### src/rtl/conv_pkg.sv
// Shared types for the 3x3 convolution window sequencer: fp16 element, tile,
// window and output-map shapes, and the sequencer FSM state encoding.
package conv_pkg;
  localparam int FP16_W = 16;

  typedef logic [FP16_W-1:0] fp16_t;
  typedef fp16_t [15:0]      tile_t;
  typedef fp16_t [8:0]       window_t;
  typedef fp16_t [3:0]       ofmap_t;
  typedef logic [1:0]        pos_t;

  typedef enum logic [1:0] {
    IDLE  = 2'd0,
    ISSUE = 2'd1,
    DRAIN = 2'd2,
    DONE  = 2'd3
  } state_t;
endpackage

### src/rtl/conv_window_sequencer_if.sv
// Tile-in / window-out / ofmap-out signal bundle of the window sequencer.
interface conv_window_sequencer_if
  import conv_pkg::*;
#(
  parameter int DATA_W = FP16_W
);
  // A transfer happens on a rising edge where valid && ready; the source holds
  // data stable while valid is high, and ready never depends on valid.
  logic                     in_valid;
  logic                     in_ready;
  logic [15:0][DATA_W-1:0]  ifmap_4x4;
  logic [8:0][DATA_W-1:0]   weight_in;
  logic [8:0][DATA_W-1:0]   window;
  logic [8:0][DATA_W-1:0]   weight_3x3;
  logic                     win_valid;
  logic [DATA_W-1:0]        result;
  logic [3:0][DATA_W-1:0]   ofmap;
  logic                     out_valid;
  logic                     out_ready;

  modport slave (
    input  in_valid, ifmap_4x4, weight_in, result, out_ready,
    output in_ready, window, weight_3x3, win_valid, ofmap, out_valid
  );

  modport master (
    output in_valid, ifmap_4x4, weight_in, result, out_ready,
    input  in_ready, window, weight_3x3, win_valid, ofmap, out_valid
  );
endinterface

### src/rtl/conv_lat_tag.sv
// Delay line that tracks which output position a window belongs to while the
// external kernel computes it: valid bit plus 2-bit position, DEPTH stages.
module conv_lat_tag
  import conv_pkg::*;
#(
  parameter int DEPTH = 3
) (
  input  logic clk,
  input  logic rst_n,
  input  logic valid,
  input  pos_t idx,
  output logic valid_d,
  output pos_t idx_d
);
  logic [DEPTH-1:0] v_sr;
  pos_t             i_sr [DEPTH];

  always_ff @(posedge clk or negedge rst_n) begin
    if (!rst_n) begin
      v_sr <= '0;
      for (int s = 0; s < DEPTH; s++) i_sr[s] <= '0;
    end else begin
      v_sr[0] <= valid;
      i_sr[0] <= idx;
      for (int s = 1; s < DEPTH; s++) begin
        v_sr[s] <= v_sr[s-1];
        i_sr[s] <= i_sr[s-1];
      end
    end
  end

  assign valid_d = v_sr[DEPTH-1];
  assign idx_d   = i_sr[DEPTH-1];
endmodule

### src/rtl/conv_window_sequencer.sv
// Captures a 4x4 tile and 3x3 kernel, streams the four 3x3 windows to an
// external fixed-latency kernel, and gathers its results into a 2x2 ofmap.
module conv_window_sequencer
  import conv_pkg::*;
#(
  parameter int DATA_W     = 16,
  parameter int KERNEL_LAT = 3
) (
  input  logic                    clk,
  input  logic                    rst_n,
  conv_window_sequencer_if.slave  bus,
  output state_t                  dbg_state
);
  state_t                  state;
  pos_t                    idx;
  logic                    in_ready_q;
  logic                    out_valid_q;
  logic                    last_q;
  logic [15:0][DATA_W-1:0] tile_q;
  logic [8:0][DATA_W-1:0]  kern_q;
  logic [3:0][DATA_W-1:0]  ofmap_q;
  logic [8:0][DATA_W-1:0]  win_c;
  logic [3:0]              base;
  logic                    issue;
  logic                    tag_v;
  pos_t                    tag_idx;

  assign issue = (state == ISSUE);

  conv_lat_tag #(.DEPTH(KERNEL_LAT)) u_tag (
    .clk     (clk),
    .rst_n   (rst_n),
    .valid   (issue),
    .idx     (idx),
    .valid_d (tag_v),
    .idx_d   (tag_idx)
  );

  // Window origin is row idx[1], column idx[0] of the captured tile.
  always_comb begin
    win_c = '0;
    base  = {1'b0, idx[1], 2'b00} + {3'b000, idx[0]};
    if (issue) begin
      for (int i = 0; i < 3; i++) begin
        for (int j = 0; j < 3; j++) begin
          win_c[4'(3*i + j)] = tile_q[base + 4'(4*i + j)];
        end
      end
    end
  end

  always_ff @(posedge clk or negedge rst_n) begin
    if (!rst_n) begin
      state       <= IDLE;
      idx         <= '0;
      in_ready_q  <= 1'b0;
      out_valid_q <= 1'b0;
      last_q      <= 1'b0;
      tile_q      <= '0;
      kern_q      <= '0;
      ofmap_q     <= '0;
    end else begin
      if (tag_v) ofmap_q[tag_idx] <= bus.result;
      // One cycle of slack after the final result lands before DONE.
      last_q <= tag_v && (tag_idx == 2'd3);
      case (state)
        IDLE: begin
          if (bus.in_valid && in_ready_q) begin
            tile_q     <= bus.ifmap_4x4;
            kern_q     <= bus.weight_in;
            idx        <= '0;
            in_ready_q <= 1'b0;
            state      <= ISSUE;
          end else begin
            in_ready_q <= 1'b1;
          end
        end
        ISSUE: begin
          idx <= idx + 2'd1;
          if (idx == 2'd3) state <= DRAIN;
        end
        DRAIN: begin
          if (last_q) begin
            out_valid_q <= 1'b1;
            state       <= DONE;
          end
        end
        DONE: begin
          if (bus.out_ready) begin
            out_valid_q <= 1'b0;
            in_ready_q  <= 1'b1;
            state       <= IDLE;
          end
        end
        default: state <= IDLE;
      endcase
    end
  end

  assign bus.in_ready   = in_ready_q;
  assign bus.window     = win_c;
  assign bus.win_valid  = issue;
  assign bus.weight_3x3 = kern_q;
  assign bus.ofmap      = ofmap_q;
  assign bus.out_valid  = out_valid_q;
  assign dbg_state      = state;
endmodule

### src/flat_wrapper.sv
// flat-port wrapper written by rule: the top's interface ports become plain ports
module conv_window_sequencer_flat import conv_pkg::*;
#(
  parameter int DATA_W     = 16,
  parameter int KERNEL_LAT = 3
)
  (clk, rst_n, dbg_state, bus_in_valid, bus_ifmap_4x4, bus_weight_in, bus_result, bus_out_ready, bus_in_ready, bus_window, bus_weight_3x3, bus_win_valid, bus_ofmap, bus_out_valid);
  conv_window_sequencer_if #(.DATA_W(DATA_W)) bus_i ();
  input  logic clk;
  input  logic rst_n;
  output state_t dbg_state;
  input wire logic [$bits(bus_i.in_valid)-1:0] bus_in_valid;
  input wire logic [$bits(bus_i.ifmap_4x4)-1:0] bus_ifmap_4x4;
  input wire logic [$bits(bus_i.weight_in)-1:0] bus_weight_in;
  input wire logic [$bits(bus_i.result)-1:0] bus_result;
  input wire logic [$bits(bus_i.out_ready)-1:0] bus_out_ready;
  output wire logic [$bits(bus_i.in_ready)-1:0] bus_in_ready;
  output wire logic [$bits(bus_i.window)-1:0] bus_window;
  output wire logic [$bits(bus_i.weight_3x3)-1:0] bus_weight_3x3;
  output wire logic [$bits(bus_i.win_valid)-1:0] bus_win_valid;
  output wire logic [$bits(bus_i.ofmap)-1:0] bus_ofmap;
  output wire logic [$bits(bus_i.out_valid)-1:0] bus_out_valid;
  assign bus_i.in_valid = bus_in_valid;
  assign bus_i.ifmap_4x4 = bus_ifmap_4x4;
  assign bus_i.weight_in = bus_weight_in;
  assign bus_i.result = bus_result;
  assign bus_i.out_ready = bus_out_ready;
  assign bus_in_ready = bus_i.in_ready;
  assign bus_window = bus_i.window;
  assign bus_weight_3x3 = bus_i.weight_3x3;
  assign bus_win_valid = bus_i.win_valid;
  assign bus_ofmap = bus_i.ofmap;
  assign bus_out_valid = bus_i.out_valid;
  conv_window_sequencer #(.DATA_W(DATA_W), .KERNEL_LAT(KERNEL_LAT)) u_core (.clk(clk), .rst_n(rst_n), .bus(bus_i), .dbg_state(dbg_state));
endmodule
### config.mk
export PLATFORM = ihp-sg13g2
export DESIGN_NAME = conv_window_sequencer_flat
export DESIGN_NICKNAME = d
export VERILOG_FILES = /design/src/rtl/conv_pkg.sv /design/src/rtl/conv_window_sequencer_if.sv /design/src/rtl/conv_lat_tag.sv /design/src/rtl/conv_window_sequencer.sv /design/src/flat_wrapper.sv
export SDC_FILE = /design/constraint.sdc
export NUM_CORES = 1
export LEC_CHECK = 0
export BUFFER_PORTS_ARGS = -buffer_cell sg13g2_buf_1
export CORE_ASPECT_RATIO = 2
export CORE_UTILIZATION = 53
export CTS_BUF_LIST = sg13g2_buf_2
export DETAILED_ROUTE_END_ITERATION = 8
export GPL_ROUTABILITY_DRIVEN = 1
export HOLD_SLACK_MARGIN = 0.12
export PLACE_DENSITY = 0.84
export REMOVE_ABC_BUFFERS = 1
export SYNTH_ARGS = -nofsm -noshare
export SYNTH_HDL_FRONTEND = slang
export SYNTH_HIERARCHICAL = 1
export SYNTH_SLANG_ARGS = --single-unit
export TNS_END_PERCENT = 100
### constraint.sdc
create_clock -name clk -period 1.4 [get_ports clk]
set_input_delay 0.07 -clock clk [delete_from_list [all_inputs] [get_ports clk]]
set_output_delay 0.07 -clock clk [all_outputs]
set_load 0.005 [all_outputs]
==> parameters.txt, run 1 <==
Parameter                              Value

Routing
  Routed wl Metal3 ... 69500 um
  DR WL Metal4 ... 28800 um
  Sum of routed wire segments on Metal2 ... 78900 um
  Avg WL per Cell ... roughly 50 um
  Post-route DRC violation count ... 0
  Detailed-router iteration count before antenna repair ... 5
  Total via count in the routed design ... 25815
  Number of antenna-violating nets in the routed design ... 0
  Drt initial violations ... 3457
  Via-per-instance ratio ... between 7 and 8
  Final Routed Wirelength ... 178000 um

Logic synthesis
  Flip-flop and latch count after synthesis ... roughly 460
  Register area share after synthesis ... 56.4%
  Top cells by count, synth ... sg13g2_mux2_1 (498), sg13g2_dfrbpq_1 (464), sg13g2_a21oi_1 (100)
  Post-synth top area share ... 56.4%
  Cell taking the most area after synthesis ... sg13g2_dfrbpq_1
  Syn Std Cell Area ... slightly above 40000 um^2
  Synth area leaders ... sg13g2_dfrbpq_1 (56%), sg13g2_mux2_1 (22%), sg13g2_buf_16 (4.7%)
  Number of synthesis warnings ... 5
  Post-Synthesis Mean Instance Area ... between 20 and 30 um^2
  Main flop type after synthesis ... sg13g2_dfrbpq_1
  Most frequent cell after synthesis ... sg13g2_mux2_1
  Mapped Cells ... ~1600
  Yosys cell types ... 25

Pwr
  Maximum vdd ir drop ... approximately 38000 uV
  Leakage ... around 1600 nW
  Power density of the placed cells ... between 1000 and 1500 nW/um^2
  Total power draw ... 0.0679 W

GRT
  Global-route congestion overflow total ... 0
  Maximum number of pins on one net before global-route repair ... 17
  Wire length of the first global-routing pass ... 198000 um
  Total global routing track utilization ... approximately 18%
  Number of global-route vias before repair ... about 22000
  Number of antenna violations at the first check in global routing ... 1

Place
  Port-buffer cells ... roughly 740
  Estimated wirelength of the detail-placed design ... 81600 um
  Post-placement cell area ... approximately 45000 um^2
  Global placer's final weighted congestion ... roughly 0.65

Run
  Number of violations of the max-capacitance limit ... 0

STA
  Final Max Slew Viols ... 0
  Final-layout setup total negative slack ... -38750 ps
  Unrepaired setup endpoints after global routing ... true
  Remaining max-slew budget at the tightest pin ... 87.0%
  Share of the clock period used by the worst path after layout ... 129%
  Crit path setup slack, layout ... -406 ps
  Worst clock skew ... 38.0 ps
  Pins over their fanout limit ... 1
  Top achievable clock speed ... 0.554 GHz
  Fin Hold WS ... between 150 and 200 ps
  Final count of negative-setup-slack endpoints ... 187
  Transition time of the tightest slew-check pin ... 326 ps
  Final Hold Violating Endpoints ... 0
  Min cycle time layout ... roughly 1800 ps

Worst setup path
  Crit Path Category ... flop to primary output
  Critical path's top delay family ... buffers and inverters
  Endpoint arrival time on the critical path ... around 1700 ps
  CP Max Fanout ... 8
  Sequence of cells on the critical path ... nand2b_2 -> inv_8 -> nand2b_2 -> buf_8 -> buf_16 -> buf_16 -> buf_1 -> o21ai_1 -> buf_2
  Required arrival time at the worst endpoint ... roughly 1300 ps
  Biggest cell delay along the critical path ... between 200 and 250 ps
  Capture instance of the worst register-to-register path ... u_core/tile_q[76]
  CP startpoint kind ... flop
  Buf/Inv on CP ... 6
  CP Capture Type ... primary output
  Worst reg2reg startpoint ... u_core/dbg_state[1]
  Depth of the most critical reg-to-reg path ... 7
  CP max stage cell ... sg13g2_dfrbpq_2
  Minimum setup slack among reg-to-reg paths ... -50 ps

Die
  Boundary Pins ... ~780
  Site row count ... 102
  DIE WIDTH ... 230 um
  Initial core utilization ... ~54%
  Vert. Die Dim ... ~420 um
  Core Area ... 75000 um^2
  Tapcell count ... 0
  Total die area ... about 98000 um^2

Worst hold path
  Hold endpoint ... u_core/u_tag/idx_d[1]
  Path type of the worst min-delay path ... flop to flop
  Worst hold path depth ... 0
  Worst hold start ... u_core/u_tag/i_sr[3]

Cells and area
  Filler cell count in the final layout ... approximately 1600
  Design area ... 64500 um^2
  Final core utilization ... between 80% and 90%
  Fraction of final layout cells sized beyond drive strength 1 ... between 15 and 20%
  Area grow syn2layout ... 60.2%
  Nets@finish ... 3886

Clock tree
  Total CTS buffers ... about 110
  Clock-pin transition on the worst setup and hold timing paths ... around 90 ps
  Clock Sinks ... between 400 and 500
  Buffer levels on the longest clock path ... 3
  Clock latency on the worst-skew pair ... 590 ps
  Number of H-tree levels ... 4
  Clock tree root buffer cell ... sg13g2_buf_2
  CTS tree ... built

Run status
  Result of the run ... finished, violations left
  Violated checks ... max-fanout violations, negative setup slack
==> flip-flops by register name, indices dropped and copies added (netlist names) <==
register / flops
u_core/u_tag/i_sr: 4
u_core/bus.weight_3x3: 144
u_core/u_tag/v_sr: 3
u_core/idx: 2
u_core/last_q: 1
u_core/dbg_state: 2
u_core/u_tag/idx_d: 2
u_core/bus.ofmap: 64
u_core/bus.out_valid: 1
u_core/tile_q: 240
u_core/bus.in_ready: 1
==> per-stage QoR <==
stage / setup WS [ps] / std cells
final: -406 / 3532
after global routing: -573 / 3532
after CTS: -271 / 3233
after detailed placement: -136 / 2484
after global placement: 12.0 / 2483
after floorplan: -12090 / 1463
==> layer usage <==
metal | vias up | part of all wire [%] | GRT usage, %
Metal1 | 9776 | - | -
Metal2 | 12911 | 44 | 45.2
Metal3 | 2996 | 39 | 26.2
Metal4 | 132 | 16 | 2.90
Metal5 | - | 0.59 | 0.0469
==> layout make-up <==
type	instances	area [um^2]	area share [%]
repair buffers	1893	25500	39.6
flip-flops and latches	464	22700	35.2
multi-input cells	976	14700	22.8
clock buffers	113	1030	1.59
clock inverters	62	363	0.562
tie cells	16	116	0.180
inverters	7	50.8	0.0787
diodes	1	5.44	0.00843
==> worst max-delay path by stage <==
stage                        start                    endpoint  slack [ps]  cells after the start
2_1_floorplan  u_core/dbg_state[1]    u_core/bus.weight_3x3[0]      -12090                      2
3_3_place_gp   u_core/dbg_state[1]  u_core/bus.weight_3x3[107]          10                      5
3_5_place_dp   u_core/dbg_state[1]          u_core/tile_q[177]        -140                      6
4_1_cts              u_core/idx[0]              bus_window[83]        -270                      8
5_1_grt              u_core/idx[0]              bus_window[35]        -570                      8
6_report       u_core/dbg_state[1]              bus_window[43]        -410                      9
==> where the power goes <==
part | total [W] | internal (W) | switching, W
Clock | 0.00604 | 0.00175 | 0.00428
Sequential | 0.0312 | 0.0269 | 0.00431
Combinational | 0.0307 | 0.0173 | 0.0134
==> placed cells by master, fill, tap and decap left out, types with 2 or more instances in the layout <==
cell / n
sg13g2_nor2b_2: 9
sg13g2_buf_4: 18
sg13g2_mux2_2: 4
sg13g2_mux2_1: 494
sg13g2_and2_1: 27
sg13g2_buf_8: 76
sg13g2_nor2b_1: 41
sg13g2_dfrbpq_2: 4
sg13g2_a21oi_1: 61
sg13g2_buf_2: 286
sg13g2_inv_2: 14
sg13g2_o21ai_1: 55
sg13g2_nand3_1: 2
sg13g2_nand2b_1: 89
sg13g2_tielo: 16
sg13g2_nand2_2: 4
sg13g2_nand2b_2: 10
sg13g2_inv_1: 54
sg13g2_nand3b_1: 3
sg13g2_buf_1: 749
sg13g2_nor3_1: 2
sg13g2_and2_2: 4
sg13g2_dlygate4sd3_1: 803
sg13g2_dfrbpq_1: 460
sg13g2_a21o_1: 49
sg13g2_a21oi_2: 39
sg13g2_nand2_1: 49
sg13g2_buf_16: 74
sg13g2_mux4_1: 31
==> cells by family after synthesis <==
| family | count (synthesis) | synth area share (%) |
|---|---|---|
| mux | 529 | 25.4 |
| flops | 464 | 56.4 |
| simple gates | 243 | 5.32 |
| compound gates | 204 | 5.04 |
| buf+inv | 155 | 7.82 |
| other cells | 1 | 0.0180 |
==> what timing repair did <==
action / CTS / global route
setup endpoints to repair: 166 / 315
cloned: 0 / 0
resized for setup: 359 / 224
hold endpoints to repair: 541 / 306
setup buffers: 37 / 44
pin swaps: 61 / 53
hold buffers: 540 / 263
No activity file was read; power rests on OpenSTA's default activity.
==> run 2, diff against run 1 <==
==> constraint.sdc (replaced) <==
create_clock -name clk -period 1.4 [get_ports clk]
set_input_delay 0.07 -clock clk [delete_from_list [all_inputs] [get_ports clk]]
set_output_delay 0.07 -clock clk [all_outputs]
set_load 0.02 [all_outputs]
==> parameters.txt, run 2 (synthesized netlist as in run 1, its figures left out) <==
Parameter                              Value

STA
  Final Max Slew Viols ... 0 (unchanged)
  Transition time of the tightest slew-check pin ... 358 ps (+31.4 ps)
  Remaining max-slew budget at the tightest pin ... 85.7% (-1.3 points)
  Worst clock skew ... 64.7 ps (+26.8 ps)
  Top achievable clock speed ... 0.518 GHz (-6.5%)
  Crit path setup slack, layout ... -532 ps (-126 ps)
  Final Hold Violating Endpoints ... 0 (unchanged)
  Share of the clock period used by the worst path after layout ... 138% (+9.0 points)
  Final count of negative-setup-slack endpoints ... 458 (+140%)
  Pins over their fanout limit ... 1 (unchanged)
  Unrepaired setup endpoints after global routing ... true
  Min cycle time layout ... 1930 ps (+126 ps)

Worst setup path
  Buf/Inv on CP ... 5 (-1)
  CP startpoint kind ... flop
  Crit Path Category ... flop to primary output
  CP max stage cell ... sg13g2_dfrbpq_2
  Critical path's top delay family ... buffers and inverters
  Biggest cell delay along the critical path ... 230 ps (about the same)
  Sequence of cells on the critical path ... buf_1 -> nand2b_2 -> inv_8 -> nand2b_2 -> buf_8 -> buf_2 -> o21ai_1 -> buf_2
  CP Capture Type ... primary output
  Number of logic stages on the critical path including buffering ... 8 (-1)
  Depth of the most critical reg-to-reg path ... 8 (+1)
  CP Max Fanout ... 4 (-4)
  Required arrival time at the worst endpoint ... 1330 ps (about the same)
  Endpoint arrival time on the critical path ... 1860 ps (+120 ps)

GRT
  Global-route congestion overflow total ... 0 (unchanged)
  Total global routing track utilization ... 18.9% (+0.69 points)
  Maximum number of pins on one net before global-route repair ... 17 (unchanged)
  Wire length of the first global-routing pass ... 204000 um (+3.4%)
  Number of global-route vias before repair ... 22314 (+2.1%)
  Number of antenna violations at the first check in global routing ... 2 (+1)

Pwr
  Maximum vdd ir drop ... 29200 uV (-23%)
  Power density of the placed cells ... 1120 nW/um^2 (+6.0%)
  Total power draw ... 0.0734 W (+8.0%)
  Leakage ... 1520 nW (-2.8%)

Routing
  Total via count in the routed design ... 25803 (-0.046%)
  Via-per-instance ratio ... 7.26 (-0.69%)
  Final Routed Wirelength ... 183000 um (+2.4%)
  Number of antenna-violating nets in the routed design ... 0 (unchanged)
  Drt initial violations ... 3375 (-2.4%)
  Avg WL per Cell ... 51.3 um (+1.7%)
  Detailed-router iteration count before antenna repair ... 5 (unchanged)
  Post-route DRC violation count ... 0 (unchanged)

Die
  Boundary Pins ... 777 (unchanged)
  Site row count ... 102 (unchanged)
  Tapcell count ... 0 (unchanged)
  Vert. Die Dim ... 425 um (unchanged)
  Initial core utilization ... 53.7% (unchanged)
  Total die area ... 97700 um^2 (unchanged)
  DIE WIDTH ... 230 um (unchanged)
  Core Area ... 75000 um^2 (unchanged)

Run
  Number of violations of the max-capacitance limit ... 0 (unchanged)

Worst hold path
  Path type of the worst min-delay path ... flop to flop
  Worst hold path depth ... 0 (unchanged)

Clock tree
  Buffer levels on the longest clock path ... 3 (unchanged)
  Clock-pin transition on the worst setup and hold timing paths ... 80 ps (about the same)
  Clock latency on the worst-skew pair ... 640 ps (+50 ps)
  Number of H-tree levels ... 4 (unchanged)
  CTS tree ... built
  Total CTS buffers ... 108 (unchanged)
  Clock tree root buffer cell ... sg13g2_buf_2
  Clock Sinks ... 464 (unchanged)

Cells and area
  Final core utilization ... 87.7% (+1.6 points)
  Nets@finish ... 3918 (+0.82%)
  Fraction of final layout cells sized beyond drive strength 1 ... 16.2% (+0.78 points)
  Max reg flops ... 240 (unchanged)
  Top reg by flops ... u_core/tile_q
  Layout Cells excl Fill ... 3555 (+0.65%)
  Commonest non-fill, non-tap cells in the layout ... sg13g2_dlygate4sd3_1 (805), sg13g2_buf_1 (766), sg13g2_mux2_1 (496)
  Most common cell after layout, fill and taps aside ... sg13g2_dlygate4sd3_1
  Area grow syn2layout ... 63.2%

Run status
  Violated checks ... max-fanout violations, negative setup slack
  Result of the run ... finished, violations left

Place
  Estimated wirelength of the detail-placed design ... 81800 um (+0.17%)
  Global placer's final weighted congestion ... 0.656 (+0.91%)
  Number of placed instances, taps included ... 2510 (+1.0%)
  Port-buffer cells ... 744 (unchanged)
[run 2: cell count changes in the layout (fill, tap and decap cells not counted), moves of 9 or more]
cell / change
sg13g2_buf_8: +80
sg13g2_buf_2: -73
sg13g2_and2_1: -19
sg13g2_and2_2: +19
sg13g2_buf_1: +17
sg13g2_buf_4: +14
sg13g2_inv_1: -9
[run 2: repair_timing]
item / CTS / global route
setup buffers: 43 / 49
resized for setup: 470 / 240
gates cloned: 0 / 0
hold buffers: 544 / 261
pin swaps: 30 / 47
setup endpoints to repair: 159 / 274
endpoints found under the hold margin: 586 / 339
[run 2: area by class of cell]
type / count / area [um^2]
repair buffers: 1925 / 26700
clock inverters: 52 / 307
tie cells: 16 / 116
multi-input cells: 976 / 14800
clock buffers: 113 / 1030
diodes: 2 / 10.9
fillers: 1532 / 9200
inverters: 7 / 50.8
flip-flops and latches: 464 / 22700
[run 2: power by group]
| group | internal [W] | switching [W] | total [W] |
|---|---|---|---|
| sequential | 0.0269 | 0.00435 | 0.0312 |
| clock | 0.00173 | 0.00429 | 0.00602 |
| combinational | 0.0192 | 0.0169 | 0.0361 |
| total | 0.0478 | 0.0256 | 0.0734 |
[run 2: path summary, 6_finish.rpt]
kind	startpoint	endpoint	slack, ps
setup / recovery	u_core/dbg_state[1]	bus_window[0]	-530
hold reg to reg	u_core/u_tag/v_sr[0]	u_core/u_tag/v_sr[1]	160
min in group asynchronous	rst_n	u_core/tile_q[38]	250
setup reg to reg	u_core/dbg_state[1]	u_core/tile_q[96]	-200
max in group asynchronous	rst_n	u_core/tile_q[237]	500
hold / removal	u_core/u_tag/v_sr[0]	u_core/u_tag/v_sr[1]	160
[run 2: routing by layer]
layer	track usage, %	vias to the layer above	wire length, um
Metal5	0.141	-	858
Metal1	-	9847	-
Metal4	3.77	115	30400
Metal3	26.7	2940	71500
Metal2	46.7	12901	79800
[run 2: metrics by stage]
stage | setup slack, ps | setup TNS [ps] | hold slack [ps] | area, um^2
after floorplan | -12140 | -5006400 | 167 | 37300
after global placement | 97.8 | 0 | 184 | 45500
after detailed placement | -102 | -793 | 184 | 45600
after CTS | -335 | -33510 | -325 | 59500
after global routing | -663 | -104390 | 117 | 65800
final | -532 | -78390 | 155 | 65800
